Note: the PDK is modified. The flow below ran on IHP SG13G2 with a modified .lib file, in which the cells' delays, pin capacitances and power were randomly rescaled. The results are therefore not those of the original IHP SG13G2. The other PDK files (.lef, .gds, wire RC) are unchanged.

==> config.mk <==
export PLATFORM = ihp-sg13g2
export DESIGN_NAME = signal_engine_flat
export DESIGN_NICKNAME = d
export VERILOG_FILES = /design/src/rtl/fxp_pkg.sv /design/src/rtl/signal_engine_if.sv /design/src/rtl/signal_engine.sv /design/src/flat_wrapper.sv
export SDC_FILE = /design/constraint.sdc
export NUM_CORES = 1
export LEC_CHECK = 0
export ABC_AREA = 1
export BUFFER_PORTS_ARGS = -buffer_cell sg13g2_buf_2
export CORE_MARGIN = 17
export CORE_UTILIZATION = 45
export CTS_BUF_LIST = sg13g2_buf_2 sg13g2_buf_4 sg13g2_buf_8
export DETAILED_ROUTE_END_ITERATION = 8
export GPL_TIMING_DRIVEN = 0
export LIB_FILES = /design/modified/sg13g2_stdcell_typ_1p20V_25C.lib
export PLACE_DENSITY_LB_ADDON = 0.12
export SETUP_SLACK_MARGIN = 0.15
export SLEW_MARGIN = 5
export SYNTH_ARGS = -nofsm -noshare
export SYNTH_HDL_FRONTEND = slang
export SYNTH_SLANG_ARGS = --single-unit
==> constraint.sdc <==
create_clock -name clk -period 2.25 [get_ports clk]
set_input_delay 0.45 -clock clk [delete_from_list [all_inputs] [get_ports clk]]
set_output_delay 0.45 -clock clk [all_outputs]
set_load 0.03 [all_outputs]
==> src/rtl/fxp_pkg.sv <==
// Q16.16 fixed-point helpers and the position encoding shared by the signal engine
// and anything that consumes its output.
package fxp_pkg;

    localparam int unsigned Q_FRAC_BITS = 16;
    localparam logic signed [31:0] Q_ZERO = 32'sh0000_0000;
    localparam logic signed [31:0] Q_ONE  = 32'sh0001_0000;
    localparam logic signed [31:0] Q_MAX  = 32'sh7FFF_FFFF;
    localparam logic signed [31:0] Q_MIN  = 32'sh8000_0000;

    typedef enum logic [1:0] {
        FLAT  = 2'b00,
        LONG  = 2'b01,
        SHORT = 2'b10
    } pos_t;

    // Add in 33 bits; a sign/carry disagreement means overflow toward sum[32]'s side.
    function automatic logic signed [31:0] sat32(input logic signed [31:0] a,
                                                 input logic signed [31:0] b);
        logic [32:0] sum;
        sum = {a[31], a} + {b[31], b};
        if (sum[32] != sum[31]) begin
            return sum[32] ? Q_MIN : Q_MAX;
        end
        return sum[31:0];
    endfunction

endpackage

==> src/rtl/signal_engine_if.sv <==
// Stream bundle for the signal engine: feature samples in, scored positions out.
interface signal_engine_if;

    logic               in_valid;
    logic               in_ready;
    logic signed [31:0] ret_in;
    logic signed [31:0] ema_in;

    logic               out_valid;
    logic               out_ready;
    logic signed [31:0] score_out;
    logic [1:0]         pos_out;
    logic               trade_out;

    modport slave (
        input  in_valid, ret_in, ema_in, out_ready,
        output in_ready, out_valid, score_out, pos_out, trade_out
    );

    modport master (
        output in_valid, ret_in, ema_in, out_ready,
        input  in_ready, out_valid, score_out, pos_out, trade_out
    );

endinterface

==> src/rtl/signal_engine.sv <==
// Scores each accepted sample, runs the FLAT/LONG/SHORT hysteresis FSM with a
// post-trade cooldown, and holds the result in a one-entry output register.
module signal_engine
    import fxp_pkg::*;
#(
    parameter logic signed [31:0] ENTRY_TH  = 32'sh0000_4000,
    parameter logic signed [31:0] EXIT_TH   = 32'sh0000_1000,
    parameter int unsigned        RET_SHIFT = 2,
    parameter int unsigned        COOLDOWN  = 4
) (
    input logic             clk,
    input logic             rst,
    signal_engine_if.slave  bus
);

    // Width is forced to at least 1 so COOLDOWN=0 still elaborates; the load value is then 0.
    localparam int unsigned CNT_W = (COOLDOWN > 0) ? $clog2(COOLDOWN + 1) : 1;
    localparam logic [CNT_W-1:0] CNT_LOAD = CNT_W'(COOLDOWN);
    localparam logic [CNT_W-1:0] CNT_ONE  = CNT_W'(1);

    localparam logic signed [31:0] NEG_ENTRY_TH = -ENTRY_TH;
    localparam logic signed [31:0] NEG_EXIT_TH  = -EXIT_TH;

    logic               out_valid_q;
    logic signed [31:0] score_q;
    pos_t               pos_q;
    logic               trade_q;
    logic [CNT_W-1:0]   cnt_q;

    logic               accept;
    logic               consume;
    logic               ready;

    logic signed [31:0] score_c;
    pos_t               pos_c;
    logic               trade_c;
    logic [CNT_W-1:0]   cnt_c;

    assign ready   = !out_valid_q || bus.out_ready;
    assign accept  = bus.in_valid && ready;
    assign consume = out_valid_q && bus.out_ready;

    // NOTE: every always_comb output gets a default first so no path leaves it unassigned (no latch).
    always_comb begin
        score_c = sat32(bus.ema_in, bus.ret_in >>> RET_SHIFT);
        pos_c   = pos_q;
        trade_c = 1'b0;
        cnt_c   = cnt_q;

        if (cnt_q != '0) begin
            cnt_c = cnt_q - CNT_ONE;
        end else begin
            unique case (pos_q)
                FLAT: begin
                    if (score_c > ENTRY_TH) begin
                        pos_c = LONG;
                    end else if (score_c < NEG_ENTRY_TH) begin
                        pos_c = SHORT;
                    end
                end
                LONG: begin
                    if (score_c < EXIT_TH) begin
                        pos_c = FLAT;
                    end
                end
                SHORT: begin
                    if (score_c > NEG_EXIT_TH) begin
                        pos_c = FLAT;
                    end
                end
                default: pos_c = FLAT;
            endcase

            if (pos_c != pos_q) begin
                trade_c = 1'b1;
                cnt_c   = CNT_LOAD;
            end
        end
    end

    // NOTE: sequential state uses non-blocking assignments so every register samples pre-edge values.
    always_ff @(posedge clk) begin
        if (rst) begin
            out_valid_q <= 1'b0;
            score_q     <= Q_ZERO;
            pos_q       <= FLAT;
            trade_q     <= 1'b0;
            cnt_q       <= '0;
        end else if (accept) begin
            out_valid_q <= 1'b1;
            score_q     <= score_c;
            pos_q       <= pos_c;
            trade_q     <= trade_c;
            cnt_q       <= cnt_c;
        end else if (consume) begin
            out_valid_q <= 1'b0;
        end
    end

    assign bus.in_ready  = ready;
    assign bus.out_valid = out_valid_q;
    assign bus.score_out = score_q;
    assign bus.pos_out   = pos_q;
    assign bus.trade_out = trade_q;

endmodule
==> src/flat_wrapper.sv <==
// flat-port wrapper written by rule: the top's interface ports become plain ports
module signal_engine_flat import fxp_pkg::*;
#(
    parameter logic signed [31:0] ENTRY_TH  = 32'sh0000_4000,
    parameter logic signed [31:0] EXIT_TH   = 32'sh0000_1000,
    parameter int unsigned        RET_SHIFT = 2,
    parameter int unsigned        COOLDOWN  = 4
)
  (clk, rst, bus_in_valid, bus_ret_in, bus_ema_in, bus_out_ready, bus_in_ready, bus_out_valid, bus_score_out, bus_pos_out, bus_trade_out);
  signal_engine_if bus_i ();
  input logic clk;
  input logic rst;
  input wire logic [$bits(bus_i.in_valid)-1:0] bus_in_valid;
  input wire logic [$bits(bus_i.ret_in)-1:0] bus_ret_in;
  input wire logic [$bits(bus_i.ema_in)-1:0] bus_ema_in;
  input wire logic [$bits(bus_i.out_ready)-1:0] bus_out_ready;
  output wire logic [$bits(bus_i.in_ready)-1:0] bus_in_ready;
  output wire logic [$bits(bus_i.out_valid)-1:0] bus_out_valid;
  output wire logic [$bits(bus_i.score_out)-1:0] bus_score_out;
  output wire logic [$bits(bus_i.pos_out)-1:0] bus_pos_out;
  output wire logic [$bits(bus_i.trade_out)-1:0] bus_trade_out;
  assign bus_i.in_valid = bus_in_valid;
  assign bus_i.ret_in = bus_ret_in;
  assign bus_i.ema_in = bus_ema_in;
  assign bus_i.out_ready = bus_out_ready;
  assign bus_in_ready = bus_i.in_ready;
  assign bus_out_valid = bus_i.out_valid;
  assign bus_score_out = bus_i.score_out;
  assign bus_pos_out = bus_i.pos_out;
  assign bus_trade_out = bus_i.trade_out;
  signal_engine #(.ENTRY_TH(ENTRY_TH), .EXIT_TH(EXIT_TH), .RET_SHIFT(RET_SHIFT), .COOLDOWN(COOLDOWN)) u_core (.clk(clk), .rst(rst), .bus(bus_i));
endmodule
==> ihp-sg13g2_excerpts/config.mk <==
# Excerpt of ihp-sg13g2/config.mk
# A value set with ?= is a default, which the design's own settings replace.
export DONT_USE_CELLS += \
sg13g2_lgcp_1 \
sg13g2_sighold \
sg13g2_slgcp_1 \
sg13g2_dfrbp_2
export CORE_MARGIN ?= 17.5
export PLACE_DENSITY ?= 0.65
export MIN_ROUTING_LAYER    ?= Metal2
export MAX_ROUTING_LAYER    ?= Metal5
==> ihp-sg13g2_excerpts/tech.lef <==
# Excerpt of ihp-sg13g2/lef/sg13g2_tech.lef
LAYER Metal1
  TYPE ROUTING ;
  DIRECTION HORIZONTAL ;
  PITCH 0.42 ;
  WIDTH 0.16 ;
END Metal1
LAYER Metal2
  TYPE ROUTING ;
  DIRECTION VERTICAL ;
  PITCH 0.48 ;
  WIDTH 0.20 ;
END Metal2
LAYER Metal3
  TYPE ROUTING ;
  DIRECTION HORIZONTAL ;
  PITCH 0.42 ;
  WIDTH 0.20 ;
END Metal3
LAYER Metal4
  TYPE ROUTING ;
  DIRECTION VERTICAL ;
  PITCH 0.48 ;
  WIDTH 0.20 ;
END Metal4
LAYER Metal5
  TYPE ROUTING ;
  DIRECTION HORIZONTAL ;
  PITCH 0.42 ;
  WIDTH 0.20 ;
END Metal5
# Excerpt of ihp-sg13g2/lef/sg13g2_stdcell.lef
SITE CoreSite
  CLASS CORE ;
  SIZE 0.48 BY 3.78 ;
END CoreSite
==> ihp-sg13g2_excerpts/setRC.tcl <==
# Excerpt of ihp-sg13g2/setRC.tcl
# Resistance in kohm and capacitance in pF, per um of wire. Final timing uses extracted values instead.
set_layer_rc -layer Metal2 -resistance 2.53519E-03 -capacitance 1.69121E-04
set_layer_rc -layer Metal3 -resistance 1.54329E-03 -capacitance 1.82832E-04
set_layer_rc -layer Metal4 -resistance 6.31424E-04 -capacitance 1.66454E-04
set_layer_rc -layer Metal5 -resistance 6.84051E-04 -capacitance 8.57431E-05
set_wire_rc -signal -resistance 2.07259E-03 -capacitance 1.73072E-04
set_wire_rc -clock -resistance 2.48603E-03 -capacitance 1.44812E-04
==> ihp-sg13g2_excerpts/modified/cells.lib <==
/* modified .lib (not the original values) */
/* Excerpt of the modified library that the flow read. Cells: for some kinds of gate, the type with
   the most instances after synthesis (run 1). Some cells of the worst setup path after synthesis
   (run 1) are included. Delay tables are given for some arcs of that path, cut to the rows and
   columns near its slews and loads. Further tables are examples, with their first few index points
   only. Other cells, attributes and tables are omitted. */
/* /design/modified/sg13g2_stdcell_typ_1p20V_25C.lib (modified) */
library (sg13g2_stdcell_typ_1p20V_25C) {
  delay_model : table_lookup;
  capacitive_load_unit (1,pf);
  leakage_power_unit : "1pW";
  time_unit : "1ns";
  voltage_unit : "1V";
  nom_voltage : 1.2;
  power_lut_template (POWER_7x7ds1) {
    variable_1 : input_transition_time;
    variable_2 : total_output_net_capacitance;
  }
  lu_table_template (TIMING_DELAY_7x7ds1) {
    variable_1 : input_net_transition;
    variable_2 : total_output_net_capacitance;
  }
  power_lut_template (passive_POWER_7x1ds1) {
    variable_1 : input_transition_time;
  }
  cell (sg13g2_a21oi_1) {
    area : 9.072;
    cell_leakage_power : 149.965;
    pin (Y) {
      direction : "output";
      function : "!((A1*A2)+B1)";
      timing () {
        related_pin : "A1";
        timing_sense : negative_unate;
        timing_type : combinational;
        cell_rise (TIMING_DELAY_7x7ds1) {
          index_1 ("0.0186, 0.0966, 0.174");
          index_2 ("0.001, 0.0234, 0.039");
          values ( \
            "0.0408119, 0.155472, 0.2338", \
            "0.0632036, 0.183711, 0.262409", \
            "0.0754608, 0.207453, 0.287152" \
          );
        }
      }
    }
    pin (A1) {
      direction : "input";
      capacitance : 0.00235086;
    }
    pin (A2) {
      direction : "input";
      capacitance : 0.0023786;
    }
    pin (B1) {
      direction : "input";
      capacitance : 0.00224507;
    }
  }
  cell (sg13g2_buf_1) {
    area : 7.2576;
    cell_leakage_power : 88.2536;
    pin (X) {
      direction : "output";
      function : "A";
      timing () {
        related_pin : "A";
        timing_sense : positive_unate;
        timing_type : combinational;
        cell_rise (TIMING_DELAY_7x7ds1) {
          index_1 ("0.0186, 0.0966");
          index_2 ("0.001, 0.0234, 0.039");
          values ( \
            "0.0397607, 0.092252, 0.127113", \
            "0.0663794, 0.119382, 0.1543" \
          );
        }
      }
    }
    pin (A) {
      direction : "input";
      capacitance : 0.00208232;
    }
  }
  cell (sg13g2_dfrbpq_1) {
    area : 48.9888;
    cell_leakage_power : 454.359;
    pin (Q) {
      direction : "output";
      function : "IQ";
      timing () {
        related_pin : "CLK";
        timing_sense : non_unate;
        timing_type : rising_edge;
        cell_rise (TIMING_DELAY_7x7ds1) {
          index_1 ("0.0186, 0.0966");
          index_2 ("0.001, 0.0234, 0.039");
          values ( \
            "0.0890978, 0.126287, 0.150977", \
            "0.110513, 0.14803, 0.172786" \
          );
        }
      }
    }
    pin (CLK) {
      direction : "input";
      capacitance : 0.0025758;
      internal_power () {
        rise_power (passive_POWER_7x1ds1) {
          index_1 ("0.0186, 0.0966, 0.174");
          values ( \
            "0.00706995, 0.00682272, 0.00683962" \
          );
        }
      }
    }
    pin (D) {
      direction : "input";
      capacitance : 0.00132025;
    }
    pin (RESET_B) {
      direction : "input";
      capacitance : 0.00473059;
    }
    ff (IQ,IQN) {
      clear : "RESET_B'";
      clocked_on : "CLK";
      next_state : "D";
    }
  }
  cell (sg13g2_inv_1) {
    area : 5.4432;
    cell_leakage_power : 88.8345;
    pin (Y) {
      direction : "output";
      function : "!(A)";
    }
    pin (A) {
      direction : "input";
      capacitance : 0.00278143;
    }
  }
  cell (sg13g2_inv_2) {
    area : 7.2576;
    pin (Y) {
      direction : "output";
      function : "!(A)";
      timing () {
        related_pin : "A";
        timing_sense : negative_unate;
        timing_type : combinational;
        cell_rise (TIMING_DELAY_7x7ds1) {
          index_1 ("0.0186, 0.0966");
          index_2 ("0.001, 0.0468");
          values ( \
            "0.0130537, 0.0615405", \
            "0.0245744, 0.0925027" \
          );
        }
      }
    }
    pin (A) {
      direction : "input";
      capacitance : 0.00550463;
    }
  }
  cell (sg13g2_nand2_1) {
    area : 7.2576;
    cell_leakage_power : 94.2449;
    pin (Y) {
      direction : "output";
      function : "!(A*B)";
      internal_power () {
        related_pin : "B";
        rise_power (POWER_7x7ds1) {
          index_1 ("0.0186, 0.0966");
          index_2 ("0.001, 0.0234");
          values ( \
            "0.0015537, 0.00167122", \
            "0.00143219, 0.00156279" \
          );
        }
      }
    }
    pin (A) {
      direction : "input";
      capacitance : 0.00193357;
    }
    pin (B) {
      direction : "input";
      capacitance : 0.00199534;
    }
  }
  cell (sg13g2_nand2_2) {
    area : 10.8864;
    pin (Y) {
      direction : "output";
      function : "!(A*B)";
      timing () {
        related_pin : "A";
        timing_sense : negative_unate;
        timing_type : combinational;
        cell_rise (TIMING_DELAY_7x7ds1) {
          index_1 ("0.0186, 0.0966");
          index_2 ("0.001, 0.0468, 0.078");
          values ( \
            "0.013698, 0.0580844, 0.0871442", \
            "0.0261112, 0.0866658, 0.116734" \
          );
        }
        cell_fall (TIMING_DELAY_7x7ds1) {
          index_1 ("0.0186, 0.0966");
          index_2 ("0.001, 0.0468");
          values ( \
            "0.0185985, 0.0860863", \
            "0.032605, 0.113823" \
          );
        }
      }
    }
    pin (A) {
      direction : "input";
      capacitance : 0.00374639;
    }
    pin (B) {
      direction : "input";
      capacitance : 0.0038278;
    }
  }
  cell (sg13g2_nand2b_2) {
    area : 14.5152;
    pin (Y) {
      direction : "output";
      function : "!(!A_N*B)";
      timing () {
        related_pin : "B";
        timing_sense : negative_unate;
        timing_type : combinational;
        cell_rise (TIMING_DELAY_7x7ds1) {
          index_1 ("0.0186, 0.0966");
          index_2 ("0.001, 0.0468");
          values ( \
            "0.0135631, 0.0579614", \
            "0.0259064, 0.0865854" \
          );
        }
      }
    }
    pin (A_N) {
      direction : "input";
      capacitance : 0.00147379;
    }
    pin (B) {
      direction : "input";
      capacitance : 0.00376249;
    }
  }
  cell (sg13g2_nor2_1) {
    area : 7.2576;
    cell_leakage_power : 76.2896;
    pin (Y) {
      direction : "output";
      function : "!(A+B)";
      internal_power () {
        related_pin : "B";
        rise_power (POWER_7x7ds1) {
          index_1 ("0.0186, 0.0966");
          index_2 ("0.001, 0.0234, 0.039");
          values ( \
            "0.00201821, 0.00239569, 0.00239796", \
            "0.00194284, 0.00216684, 0.00219893" \
          );
        }
      }
    }
    pin (A) {
      direction : "input";
      capacitance : 0.00215888;
    }
    pin (B) {
      direction : "input";
      capacitance : 0.00207253;
    }
  }
  cell (sg13g2_nor2_2) {
    area : 10.8864;
    pin (Y) {
      direction : "output";
      function : "!(A+B)";
      timing () {
        related_pin : "B";
        timing_sense : negative_unate;
        timing_type : combinational;
        cell_rise (TIMING_DELAY_7x7ds1) {
          index_1 ("0.0186, 0.0966");
          index_2 ("0.001, 0.0234");
          values ( \
            "0.0229851, 0.0734947", \
            "0.0381728, 0.0985991" \
          );
        }
      }
    }
    pin (A) {
      direction : "input";
      capacitance : 0.00412036;
    }
    pin (B) {
      direction : "input";
      capacitance : 0.00397907;
    }
  }
  cell (sg13g2_o21ai_1) {
    area : 9.072;
    cell_leakage_power : 101.312;
    pin (Y) {
      direction : "output";
      function : "!((A1+A2)*B1)";
      timing () {
        related_pin : "A1";
        timing_sense : negative_unate;
        timing_type : combinational;
        cell_rise (TIMING_DELAY_7x7ds1) {
          index_1 ("0.0186, 0.0966");
          index_2 ("0.001, 0.0234");
          values ( \
            "0.0367628, 0.122995", \
            "0.0524416, 0.140818" \
          );
        }
      }
    }
    pin (A1) {
      direction : "input";
      capacitance : 0.00323669;
    }
    pin (A2) {
      direction : "input";
      capacitance : 0.00320698;
    }
    pin (B1) {
      direction : "input";
      capacitance : 0.00308124;
    }
  }
  cell (sg13g2_or2_1) {
    area : 9.072;
    cell_leakage_power : 113.746;
    pin (X) {
      direction : "output";
      function : "(A+B)";
      timing () {
        related_pin : "A";
        timing_sense : positive_unate;
        timing_type : combinational;
        cell_rise (TIMING_DELAY_7x7ds1) {
          index_1 ("0.0186, 0.0966, 0.174");
          index_2 ("0.001, 0.0234");
          values ( \
            "0.0445297, 0.0966494", \
            "0.073889, 0.126422", \
            "0.0928226, 0.146043" \
          );
        }
      }
    }
    pin (A) {
      direction : "input";
      capacitance : 0.00214781;
    }
    pin (B) {
      direction : "input";
      capacitance : 0.00199849;
    }
  }
  cell (sg13g2_tiehi) {
    area : 7.2576;
    cell_leakage_power : 50.5175;
    pin (L_HI) {
      direction : "output";
      function : "1";
    }
  }
  cell (sg13g2_xnor2_1) {
    area : 14.5152;
    cell_leakage_power : 235.668;
    pin (Y) {
      direction : "output";
      function : "!(A^B)";
      timing () {
        related_pin : "A";
        timing_sense : non_unate;
        timing_type : combinational;
        cell_rise (TIMING_DELAY_7x7ds1) {
          index_1 ("0.0186, 0.0966");
          index_2 ("0.001, 0.0234, 0.039");
          values ( \
            "0.0467806, 0.160317, 0.237658", \
            "0.0704665, 0.187981, 0.265636" \
          );
        }
      }
    }
    pin (A) {
      direction : "input";
      capacitance : 0.00393525;
    }
    pin (B) {
      direction : "input";
      capacitance : 0.00356182;
    }
  }
}
Results with the modified .lib:
# Use of the excerpt's cells after synthesis (run 1)
# synth_cell_usage
cell	n	area_um2
nand2_1	114	827.4
nor2_1	72	522.5
inv_1	70	381.0
o21ai_1	55	499.0
nand2_2	40	435.5
dfrbpq_1	39	1910.6
a21oi_1	38	344.7
xnor2_1	20	290.3
buf_1	8	58.1
or2_1	7	63.5
inv_2	5	36.3
nor2_2	3	32.7
nand2b_2	1	14.5
tiehi	1	7.3
types not in the excerpt (14)	94	1034.2
total	567	6457.4

# Worst setup path after synthesis (run 1), arc by arc
# OpenSTA, ideal clock, no wires.
# synth_path_start
path_kind	input to register
port_arrival_ns	0.4500
# synth_path_arcs
cell	pins	edges	input_transition_ns	fanout	load_pF	arc_delay_ns	t_out_ns
inv_2	A->Y	fall->rise	0.0000	1	0.0020	0.0112	0.4612
nand2_1	A->Y	rise->fall	0.0061	2	0.0056	0.0303	0.4915
nand2_2	B->Y	fall->rise	0.0280	2	0.0040	0.0215	0.5130
nand3_1	B->Y	rise->fall	0.0157	1	0.0037	0.0459	0.5589
nand2_2	A->Y	fall->rise	0.0383	2	0.0058	0.0220	0.5809
nand2_2	A->Y	rise->fall	0.0173	3	0.0086	0.0296	0.6104
nand2_2	A->Y	fall->rise	0.0284	2	0.0041	0.0184	0.6288
nand3_1	A->Y	rise->fall	0.0140	3	0.0075	0.0548	0.6836
nand2_2	A->Y	fall->rise	0.0584	2	0.0039	0.0234	0.7070
nand3_1	A->Y	rise->fall	0.0176	1	0.0037	0.0401	0.7472
nand2_2	A->Y	fall->rise	0.0374	2	0.0074	0.0234	0.7706
nand2_2	A->Y	rise->fall	0.0192	1	0.0037	0.0227	0.7932
[... 25 more ...]	-	-	-	-	-	-	-
nand3b_1	B->Y	rise->fall	0.0397	1	0.0019	0.0459	1.6012
nand2_1	A->Y	fall->rise	0.0309	1	0.0038	0.0231	1.6244
nand2_2	A->Y	rise->fall	0.0201	2	0.0067	0.0273	1.6517
nand2b_2	B->Y	fall->rise	0.0231	2	0.0061	0.0193	1.6710
nand2_2	B->Y	rise->fall	0.0204	1	0.0039	0.0270	1.6980
nor2_2	B->Y	fall->rise	0.0174	2	0.0039	0.0293	1.7273
nand3_1	A->Y	rise->fall	0.0253	1	0.0037	0.0419	1.7693
nand2_2	A->Y	fall->rise	0.0388	3	0.0110	0.0275	1.7968
nand2_2	A->Y	rise->fall	0.0257	1	0.0037	0.0239	1.8207
nand2_2	A->Y	fall->rise	0.0170	1	0.0038	0.0161	1.8368
nand2_2	A->Y	rise->fall	0.0170	1	0.0054	0.0248	1.8616
inv_2	A->Y	fall->rise	0.0220	1	0.0013	0.0139	1.8755
# synth_capture
t_arrival_ns	1.8755
required_ns	2.1863
setup_slack_ns	0.3108

Results with the modified .lib:
==> flow_results.org, run 1 <==
** Run status
- Run status :: finished, violations left
- Failing checks :: negative setup slack

** Place
- Count of input and output buffers :: 102
- Routability-driven placement finished with a final weighted congestion of 0.5143.
- After legalization and detailed placement, the total HPWL measured 12.15 mm.

** Synth
- Synthesis produced a netlist whose cell count is 567.
- After synthesis, the largest family of logic cells by area is simple AND/OR/NAND/NOR gates.
- In the post-synthesis netlist, the biggest area contributors are sg13g2_dfrbpq_1 30%, sg13g2_nand2_1 13%, sg13g2_nor2_1 8.1%.
- List of most frequent post-synthesis cells :: 114 x sg13g2_nand2_1, 72 x sg13g2_nor2_1, 70 x sg13g2_inv_1
- Predominant post-synthesis flop cell :: sg13g2_dfrbpq_1
- sg13g2_nand2_1 is the most common cell in the netlist.
- After synthesis, flip-flops and latches occupy 29.59% of the total area.
- Post-Synthesis Mean Instance Area :: 11.39 sq um
- Summing every instance area after synthesis gives 6457 sq um.
- Fraction of post-synthesis cell area in the top cell type by area :: 29.59%
- XOR/XNOR Fraction of Synth Area :: 6.294%
- After Yosys synthesis, and, or, nand and nor cells account for 40.29% of the synthesized area.
- Summed over all instances, the cell type with the most area after synthesis is sg13g2_dfrbpq_1.
- The number of different library cells used by synthesis comes to 28.
- Summing the areas of all compound-gate instances in the mapped netlist gives about 14% of the synthesized area.
- Total of warnings raised by yosys :: 1
- The portion of synthesized area spent on multiplexers is 0%.
- Total of flip-flops plus latches after synthesis :: 39

** Finish
- Once layout is complete, the utilization of the core stands at 67.29%.
- The filler cells instantiated in the layout total ~760.
- In the final layout, the multi-input gates occupy 4124 sq um.
- Combined flip-flop and latch cell area :: roughly 1900 sq um
- The post-route netlist has 28.62% of its cells at a drive strength greater than 1.
- For this run, the post-layout net count is ~900.
- The repair_antennas step left the layout with diodes totalling 0.
- Area overhead of the layout relative to synthesis :: 45.35%

** Power
- Total power for the finished layout comes to roughly 0.0016 W.
- Power density of the placed cells :: 173.7 nW/um^2
- Summed over all cells, the static leakage comes to 312.5 nW.
- IR analysis of the VDD net gives a maximum drop of 3432 uV.

** Global route
- The initial antenna violation count was 0.
- Entering global routing, the biggest net connects 9 pins.
- Global routing consumed, over all layers together, 9.158% of the routing resources.
- The first global-routing pass estimated 24.80 mm of wire.
- The number of global-route vias before repair came to 4,107.
- For this run the aggregate overflow at the end of global routing stands at 0.

** STA
- The max-fanout violation count was 0.
- Final worst path period share :: 104.6%
- The tightest hold path in the finished design has a slack of about 0.19 ns.
- Final setup viols :: 5
- Between clock sinks in the finished design, the worst skew comes to 0.003306 ns.
- F_max :: 425.0 MHz
- Final WS setup :: -0.1027 ns
- The number of pins with negative max-slew slack in the final report is 0.
- Max-slew headroom :: 93.76%
- Measured slew at the worst slew-check pin :: 0.1565 ns
- For the finished layout, the period the worst path requires is 2.353 ns.
- The number of failing hold endpoints at the final stage is 0.
- Setup repair after global routing could not meet its margin everywhere.

** Die
- The die covers 23,650 sq um.
- The core region is 13,950 sq um.
- # IOs :: approximately 110
- Die outline width :: 153.8 um
- Die Y-Extent :: 153.8 um
- Row generation in the floorplan step produced 31 rows.
- Initial Util :: between 40 and 50%
- # Taps :: 0

** Detailed routing
- After detailed routing, the number of vias per cell comes to 5.333.
- The detailed router put a total of approximately 9.5 mm of wire on Metal2.
- After detailed routing, the average wire length per cell comes to 20.83 um.
- Wire segments on Metal4 add up to 1.074 mm in the final route.
- For this block, the initial DRC count from the detailed router was 301.
- Detailed routing inserted a total of 4,378 vias.
- Final routed wirelength across all metal layers :: 17.10 mm
- Routed Antenna Nets :: 0
- For this run, design rule violations remaining after detail routing come to 0.
- After detailed routing, the Metal3 layer carries 6.463 mm of wire.
- The pre-antenna-repair detailed-routing pass consisted of 4 iterations.

** CTS
- Count of H-tree levels built during CTS :: 3
- TritonCTS built the clock tree.
- Number of buffers between clock root and the deepest sink :: 2
- The clock reaches the later pin of the worst-skew pair after 0.18 ns.
- After clock tree synthesis, the clock-pin slew on the worst setup and hold paths is 0.03 ns.
- Clk sink count :: 39
- Clk root buf :: sg13g2_buf_4
- TritonCTS created 9 clock buffers.
- The number of hold buffers added after CTS was 0.

** Critical path
- Data arrival time of the worst path :: 2.47 ns
- Cell with the most instances on the worst path :: sg13g2_buf_1
- Type of the worst setup path :: primary input to flop
- CP required :: 2.36 ns
- The worst setup path is launched from a primary input.
- Cell type of the slowest stage on the worst timing path :: sg13g2_or2_1
- In this design, the stage delay of the slowest critical-path cell is 0.07 ns.
- Of all nets on the critical path, the largest fanout is 3.
- Kind of capture point of the worst setup path :: flop

** Flow run
- Across the run, the number of max-cap violations was 0.

** Hold path
- The tightest min-delay check is of the flop to flop type.
where the power goes:
part / switching [W] / internal (W)
sequential: 0.0000276 / 0.000659
combinational: 0.000427 / 0.000266
clock: 0.000156 / 0.0000952
worst max-delay path, delay by kind of cell:
family                 cells  cell delay (ns)
buffers and inverters     26             1.31
AND/OR/NAND/NOR           18             0.72
routing by layer:
layer / vias up / share of wire, % / track usage (%)
Metal1: 2280 / - / -
Metal5: - / 0.32 / 0
Metal4: 5 / 6.3 / 0.6181
Metal3: 164 / 38 / 12.95
Metal2: 1929 / 56 / 24.53
logic make-up (layout without fill, tap and decap cells):
group / after synthesis / in the layout
AOI/OAI and AO/OA: 98 / 98
and+or+nand+nor: 311 / 311
xor gates and xnor gates: 28 / 28
DFF: 39 / 39
other: 1 / 39
buffers and inverters: 90 / 306
cell usage in the layout (no fill, tap or decap), drive strengths merged:
cell	Yosys	layout
o21ai	55	55
a21oi	38	38
or2	7	7
dfrbpq	39	39
a21o	5	5
nand3	35	35
nand3b	3	3
xor2	8	8
buf	15	230
nor3	5	5
inv	75	76
nor2	75	75
xnor2	20	20
nand4	5	5
nand2	154	154
nor2b	12	12
nand2b	15	15
tiehi	1	39
registers in the layout (all words and copies together), names as in the netlist:
name / flops
u_core.bus.out_valid: 1
u_core.bus.trade_out: 1
u_core.bus.score_out: 32
u_core.bus.pos_out: 2
u_core.cnt_q: 3
path summary, 6_finish.rpt:
path                            depth (start not counted)                               from  slack [ns]                                   end
worst max-delay path                                   44                      bus_ema_in[2]       -0.10          u_core.cnt_q[0]$_SDFFE_PP0P_
worst min register to register                          2       u_core.cnt_q[2]$_SDFFE_PP0P_        0.19          u_core.cnt_q[2]$_SDFFE_PP0P_
worst max register to register                         10  u_core.bus.out_valid$_SDFFE_PP0P_        1.42  u_core.bus.score_out[5]$_SDFFE_PP0P_
worst min-delay path                                    2       u_core.cnt_q[2]$_SDFFE_PP0P_        0.19          u_core.cnt_q[2]$_SDFFE_PP0P_
per-stage QoR:
| stage | cells | cell area (sq um) | setup TNS, ns | worst slack, ns |
|---|---|---|---|---|
| 2_1_floorplan | 605 | 6733 | 0 | 0.3108 |
| 3_3_place_gp | 707 | 7659 | 0 | 0.01770 |
| 3_5_place_dp | 723 | 7775 | -1.817 | -0.3124 |
| 4_1_cts | 794 | 8551 | 0 | 0.1123 |
| 5_1_grt | 821 | 9386 | -0.9050 | -0.2151 |
| 6_report | 821 | 9386 | -0.3073 | -0.1027 |
layout make-up:
| class | count | area share [%] |
|---|---|---|
| multi-input cells | 437 | 43.94 |
| repair buffers | 206 | 22.83 |
| plain buffers | 15 | 3.905 |
| tie cells | 39 | 3.016 |
| clock inverters | 1 | 0.05799 |
| inverters | 75 | 4.504 |
| flip-flops and latches | 39 | 20.36 |
| clock buffers | 9 | 1.392 |
repair_timing:
| item | 4_1_cts | 5_1_grt |
|---|---|---|
| endpoints found under the hold margin | 0 | 0 |
| pin swaps | 8 | 11 |
| endpoints found under the setup margin | 7 | 36 |
| gates resized for setup | 20 | 87 |
| setup buffers | 61 | 27 |
Note: power is estimated with default switching activity, not from simulation.
==> run 2: changes to the inputs <==
Settings changed: CTS_BUF_LIST sg13g2_buf_2 sg13g2_buf_4 sg13g2_buf_8 to sg13g2_buf_16, CTS_CLUSTER_DIAMETER set to 80.
Results with the modified .lib:
==> run 2 against run 1 <==
Against the previous run:
- the run still ends with negative setup slack unresolved
- die area unchanged
- power rose by 21%
- global-route usage shrank 0.13 points
- hold slack worse by 0.0034 ns
- sequential power is essentially flat
- non-clock buffer count rose by 2
- core utilization up 2.7 points
- clock power grew 140%
- critical path type unchanged
- highest routed layer unchanged
==> flow_results.org, run 2 (synthesized netlist as in run 1, its figures left out) <==
** CTS
- Number of buffers inserted for hold repair after clock tree synthesis :: 0 (unchanged)
- The maximum buffer depth of the clock tree came to 2 (unchanged).
- The level count of the clock H-tree was 3 (unchanged).
- The number of buffers inserted during clock tree synthesis was 9 (unchanged).
- Clock tree from TritonCTS :: done
- The number of sinks handled by clock tree synthesis was 39 (unchanged).
- Clk root buf :: sg13g2_buf_16
- The latest clock arrival within the worst-skew pair came to 0.12 ns (-0.06 ns).
- Clock-pin transition on the worst setup and hold timing paths :: 0.02 ns (about the same)

** Global route
- The total global routing overflow came to 0 (unchanged).
- Initial antenna violation count :: 0 (unchanged)
- The global-route usage over all layers came to 9.028% (-0.13 points).
- Vias in the first global route :: 4,076 (-0.75%)
- The maximum number of pins on one net before global-route repair is 9 (unchanged).
- First-pass GRT wire length :: 24.61 mm (-0.79%)

** STA
- Final WS setup :: -0.1728 ns (-0.07006 ns)
- The max-fanout violation count came to 0 (unchanged).
- Max-slew headroom :: 93.63% (-0.13 points)
- Measured slew at the worst slew-check pin :: 0.1597 ns (+0.003144 ns)
- Worst Skew :: 0.004139 ns (+0.0008326 ns)
- The number of failing setup endpoints in the final timing report came to 6 (+1).
- The number of failing hold endpoints at the final stage was 0 (unchanged).
- The achievable clock frequency came to 412.7 MHz (-2.9%).
- Min Clock Period, post-route :: 2.423 ns (+0.07006 ns)
- Unrepaired setup endpoints after global routing :: true
- Sum of negative setup slack :: -0.6525 ns (-0.3452 ns)
- Count of pins over their slew limit :: 0 (unchanged)
- Final worst path period share :: 107.7% (+3.1 points)

** Hold path
- Hold/Removal Path Class :: flop to flop

** Finish
- Final cell count without fillers :: 823 (+0.24%)
- The area growth from synthesis to layout is 51.17%.
- Commonest non-fill, non-tap cells in the layout :: 110 x sg13g2_nand2_1, 107 x sg13g2_buf_2, 87 x sg13g2_buf_1
- Most common library cell in the layout ignoring fill and taps :: sg13g2_nand2_1
- Total inserted antenna cells :: 0 (unchanged)
- Fraction of layout instances using a drive strength above 1 :: 29.53% (+0.90 points)
- Fillers :: 712 (-5.8%)
- Count of nets after finishing :: 892 (+0.22%)
- The flip-flop count of the largest register, all copies and words added came to 32 (unchanged).

** Place
- The half-perimeter wire length of the detailed placement result came to 12.15 mm (unchanged).
- The number of placed instances, taps included was 723 (unchanged).
- Count of input and output buffers :: 102 (unchanged)
- The placer congestion estimate is 0.5143 (unchanged).
- Post-placement worst setup slack :: -0.3124 ns (unchanged)

** Critical path
- Cell with the most instances on the worst path :: sg13g2_buf_1
- Kind of capture point of the worst setup path :: flop
- Crit-path max cell delay :: 0.07 ns (about the same)
- The worst setup path is launched from a primary input.
- The required time at the worst-slack endpoint was 2.31 ns (-0.05 ns).
- Cell type of the slowest stage on the worst timing path :: sg13g2_or2_1
- Data arrival time of the worst path :: 2.48 ns (about the same)
- The maximum fanout encountered on the critical timing path is 3 (unchanged).
- Type of the worst setup path :: primary input to flop

** Detailed routing
- Routed Antenna Nets :: 0 (unchanged)
- Via density :: 5.386 (+1.0%)
- Via count :: 4,433 (+1.3%)
- The routed wire length per instance came to 20.76 um (-0.34%).
- DR DRC count :: 0 (unchanged)
- The number of iterations in the first detailed-routing pass came to 4 (unchanged).
- Final routed wirelength across all metal layers :: 17.08 mm (about the same)
- The violation count after the first detailed-routing iteration came to 220 (-27%).

** Die
- The overall die area came to 23,650 sq um (unchanged).
- Initial Util :: 46.29% (unchanged)
- # IOs :: 105 (unchanged)
- The number of rows created at floorplan is 31 (unchanged).
- The placeable core region came to 13,950 sq um (unchanged).
- The die width came to 153.8 um (unchanged).
- The number of tapcells came to 0 (unchanged).
- The die extent in y was 153.8 um (unchanged).

** Power
- The worst IR drop on VDD is 5179 uV (+51%).
- Power density of the placed cells :: 202.3 nW/um^2 (+16%)
- The cell leakage power was 303.4 nW (-2.9%).

** Flow run
- The max-capacitance violation count came to 0 (unchanged).

** Run status
- Run status :: finished, violations left
- The final reports fail on negative setup slack.
[run 2: what timing repair did]
item                                    4_1_cts  5_1_grt
setup buffers                                60       30
cloned                                        0        0
endpoints found under the hold margin         0        0
pin swaps                                     8       16
endpoints found under the setup margin       30       37
gates resized for setup                      24       93
[run 2: per-layer routing]
metal / track usage [%] / wire (um)
Metal5: 0 / 19
Metal4: 0.5795 / 1208
Metal3: 12.92 / 6512
Metal2: 24.01 / 9343
[run 2: worst paths after layout]
path              slack, ns  depth (start not counted)                              start                                     to
hold / removal         0.18                          2       u_core.cnt_q[2]$_SDFFE_PP0P_           u_core.cnt_q[2]$_SDFFE_PP0P_
setup / recovery      -0.17                         44                      bus_ema_in[2]           u_core.cnt_q[0]$_SDFFE_PP0P_
hold reg to reg        0.18                          2       u_core.cnt_q[2]$_SDFFE_PP0P_           u_core.cnt_q[2]$_SDFFE_PP0P_
setup reg to reg       1.42                         10  u_core.bus.out_valid$_SDFFE_PP0P_  u_core.bus.score_out[24]$_SDFFE_PP0P_
[run 2: area by class of cell]
class                   instances  area [sq um]  area share [%]
tie cells                      39         283.0           2.900
clock inverters                 1         5.443         0.05576
flip-flops and latches         39          1911           19.57
repair buffers                208          2228           22.83
inverters                      75         430.0           4.405
clock buffers                   9         408.2           4.182
multi-input cells             437          4130           42.30
plain buffers                  15         366.5           3.755
[run 2: critical path, delay by kind of cell]
family / cells / cell delay, ns
buffers and inverters: 26 / 1.31
and+or+nand+nor: 18 / 0.72
[run 2: through the flow]
step / power (W) / area, sq um / utilization, % / hold slack [ns]
global route: 0.002091 / 9761 / 69.98 / 0.1959
global placement: 0.001214 / 7659 / 54.90 / 0.1779
detailed placement: 0.001233 / 7775 / 55.74 / 0.1790
finish: 0.001975 / 9761 / 69.98 / 0.1828
CTS: 0.001875 / 8833 / 63.32 / 0.1830
floorplan: 0.001052 / 6733 / - / 0.1655
[run 2: report_power, final]
part	switching, W	total (W)	internal, W
sequential	0.0000268	0.000688	0.000661
clock	0.000220	0.000593	0.000373
combinational	0.000425	0.000694	0.000269
total	0.000671	0.00197	0.00130
==> run 3: changes to the inputs <==
Settings changed: CELL_PAD_IN_SITES_DETAIL_PLACEMENT set to 1, CELL_PAD_IN_SITES_GLOBAL_PLACEMENT set to 1, CORE_UTILIZATION 45 to 40, SKIP_LAST_GASP set to 1.
Results with the modified .lib:
==> run 3 against run 2 <==
Against the previous run:
- the flow still finishes with violations (negative setup slack)
- non-clock buffer count rose by 6
- first-iteration DRC count fell by 17%
- worst setup slack improved by 0.0012 ns
- clock-buffer cell count is the same
- via count rose by 3.9%
- die area rose by 9.7%
- power grew 3.4%
- register-to-register slack got worse by 0.08 ns
- largest cell class unchanged
==> flow_results.org, run 3 (synthesized netlist as in run 1, its figures left out) <==
** Die
- The starting utilization of the core area was 40.85% (-5.4 points).
- The number of rows created at floorplan is 33 (+6.5%).
- # IOs :: 105 (unchanged)
- The die width was 161.1 um (+4.7%).
- # Taps :: 0 (unchanged)
- The placeable core region came to 15,810 sq um (+13%).
- Full die area :: 25,940 sq um (+9.7%)
- The die extent in y was 161.1 um (+4.7%).

** Critical path
- Data arrival time of the worst path :: 2.48 ns (about the same)
- Type of the worst setup path :: primary input to flop
- Worst setup SP type :: primary input
- CP required :: 2.31 ns (about the same)
- Cell type of the slowest stage on the worst timing path :: sg13g2_a21o_1
- The maximum fanout encountered on the critical timing path came to 3 (unchanged).
- Kind of capture point of the worst setup path :: flop
- The maximum cell stage delay along the critical path was 0.09 ns (+0.02 ns).

** STA
- Final WS setup :: -0.1716 ns (+0.001185 ns)
- The number of failing hold endpoints at the final stage was 0 (unchanged).
- The minimum period implied by the final worst setup slack was 2.422 ns (-0.001185 ns).
- Count of pins over their slew limit :: 0 (unchanged)
- The achievable clock frequency came to 413.0 MHz (about the same).
- The post-route clock skew came to 0.003579 ns (-0.0005598 ns).
- Measured slew at the worst slew-check pin :: 0.1831 ns (+0.02340 ns)
- Max-slew headroom :: 92.70% (-0.93 points)
- The max-fanout violation count was 0 (unchanged).
- Final setup viols :: 7 (+1)
- Setup repair after global routing could not meet its margin everywhere.
- Final worst path period share :: 107.6% (about the same)
- Final Hold Slack :: 0.1850 ns (+0.002193 ns)

** Finish
- The area growth from synthesis to layout is 50.66%.
- Fraction of layout instances using a drive strength above 1 :: 31.12% (+1.6 points)
- Leaving out fill and tap cells, the most frequent cell in the layout is sg13g2_buf_2.
- The flip-flop count of the largest register, all copies and words added was 32 (unchanged).
- Count of nets after finishing :: 898 (+0.67%)
- Final cell count without fillers :: 829 (+0.73%)
- Commonest non-fill, non-tap cells in the layout :: 120 x sg13g2_buf_2, 104 x sg13g2_nand2_1, 84 x sg13g2_buf_1
- Total inserted antenna cells :: 0 (unchanged)

** CTS
- Number of clock buffers inserted by TritonCTS :: 9 (unchanged)
- Count of H-tree levels built during CTS :: 3 (unchanged)
- Clock tree from TritonCTS :: done
- The maximum buffer depth of the clock tree was 2 (unchanged).
- Clk sink count :: 39 (unchanged)
- The latest clock arrival within the worst-skew pair came to 0.12 ns (about the same).
- Clk root buf :: sg13g2_buf_16
- Clock-pin transition on the worst setup and hold timing paths :: 0.02 ns (about the same)

** Detailed routing
- Final routed wirelength across all metal layers :: 21.35 mm (+25%)
- Iteration-0 DRC Markers :: 182 (-17%)
- The routed wire length per instance is 25.75 um (+24%).
- The post-route Metal2 wirelength is 12.14 mm (+30%).
- Sum of Metal3 wire segment lengths after detailed routing :: 8.007 mm (+23%)
- Via count :: 4,604 (+3.9%)
- Via density :: 5.554 (+3.1%)
- The remaining antenna violation count is 0 (unchanged).
- The total length of routed Metal4 wires came to 1.200 mm (-0.66%).
- DR DRC count :: 0 (unchanged)
- First-pass iteration count of the detailed router :: 4 (unchanged)

** Power
- Clock Power Share :: 29.6% (-0.4 points)
- Maximum vdd ir drop :: 5868 uV (+13%)
- Power spent charging and discharging nets :: 0.0007330 W (+9.2%)
- The internal power component is 0.001310 W (+0.48%).
- The switching portion of total power was 35.88% (+1.9 points).
- The power share of the sequential group came to 33.9% (-0.9 points).
- The power consumption was 0.002043 W (+3.4%).
- Leakage :: 316.1 nW (+4.2%)
- The combinational fraction of design power was 36.5% (+1.3 points).
- Power density of the placed cells :: 210.0 nW/um^2 (+3.8%)

** Place
- Global placer's final weighted congestion :: 0.4768 (-7.3%)
- Count of input and output buffers :: 102 (unchanged)
- The half-perimeter wire length of the detailed placement result is 13.85 mm (+14%).
- Post-Place Cells :: 723 (unchanged)

** Global route
- The maximum number of pins on one net before global-route repair is 9 (unchanged).
- The number of global-route vias before repair was 4,440 (+8.9%).
- The initial antenna violation count is 0 (unchanged).
- The total global routing overflow came to 0 (unchanged).
- The global-route wire length before repair is 28.60 mm (+16%).
- Gr usage total :: 9.458% (+0.43 points)

** Flow run
- The max-capacitance violation count is 0 (unchanged).

** Run status
- Failing checks :: negative setup slack
- Run status :: finished, violations left

** Hold path
- Hold/Removal Path Class :: flop to flop
-- run 3: changes by cell type in the layout (fill, tap and decap cells not counted), moves of 2 or more --
cell / previous run / this run
sg13g2_buf_1: 87 / 84
sg13g2_buf_16: 24 / 21
sg13g2_buf_2: 107 / 120
sg13g2_buf_4: 2 / 0
sg13g2_inv_2: 6 / 8
sg13g2_nand2_1: 110 / 104
sg13g2_nand2_2: 44 / 50
-- run 3: worst paths after layout --
kind	startpoint	end	slack, ns	cells past startpoint
setup reg to reg	u_core.bus.out_valid$_SDFFE_PP0P_	u_core.bus.score_out[19]$_SDFFE_PP0P_	1.34	10
setup / recovery	bus_ret_in[4]	u_core.cnt_q[0]$_SDFFE_PP0P_	-0.17	44
hold / removal	u_core.cnt_q[2]$_SDFFE_PP0P_	u_core.cnt_q[2]$_SDFFE_PP0P_	0.18	2
hold reg to reg	u_core.cnt_q[2]$_SDFFE_PP0P_	u_core.cnt_q[2]$_SDFFE_PP0P_	0.18	2
-- run 3: through the flow --
stage                     setup slack [ns]  util (%)  area (sq um)  setup TNS [ns]
after detailed placement           -0.4018     49.19          7775          -3.210
after floorplan                     0.3108         -          6733               0
after CTS                          0.04978     56.45          8923               0
after global routing               -0.3045     61.55          9729          -1.705
after global placement            -0.02908     48.45          7659        -0.05426
final                              -0.1716     61.55          9729         -0.8463
-- run 3: what timing repair did --
item                       in CTS  in global routing
hold buffers                    0                  0
setup buffers                  70                 26
setup endpoints to repair      32                 36
pin swaps                       8                 20
gates resized for setup        31                 99
cloned                          0                  0
-- run 3: cell type report --
class,instances,area [sq um]
Inverter,75,428.2
Sequential cell,39,1911
Multi-Input combinational cell,437,4144
Fill cell,1205,6078
Tie cell,39,283.0
Clock inverter,1,5.443
Clock buffer,9,408.2
Buffer,15,323.0
Timing Repair Buffer,214,2226
-- run 3: power by group through the flow --
| stage | clock network, W | registers (W) | logic [W] |
|---|---|---|---|
| floorplan | 0 | 0.000745 | 0.000307 |
| global placement | 0 | 0.000691 | 0.000531 |
| detailed placement | 0 | 0.000692 | 0.000558 |
| CTS | 0.000600 | 0.000690 | 0.000616 |
| global route | 0.000646 | 0.000698 | 0.000822 |
| finish | 0.000605 | 0.000693 | 0.000745 |
-- run 3: critical path: cells and delay by family --
kind	cells	cell delay, ns
buffers and inverters	25	1.25
and+or+nand+nor	18	0.69
AOI/OAI and AO/OA	1	0.09
-- run 3: per-layer routing --
metal   vias to the layer above  part of all wire, %  GRT usage, %
Metal5                        -                    0             0
Metal4                        0                  5.6        0.6449
Metal3                      151                   38         12.79
Metal2                     2154                   57         26.06
Metal1                     2299                    -             -
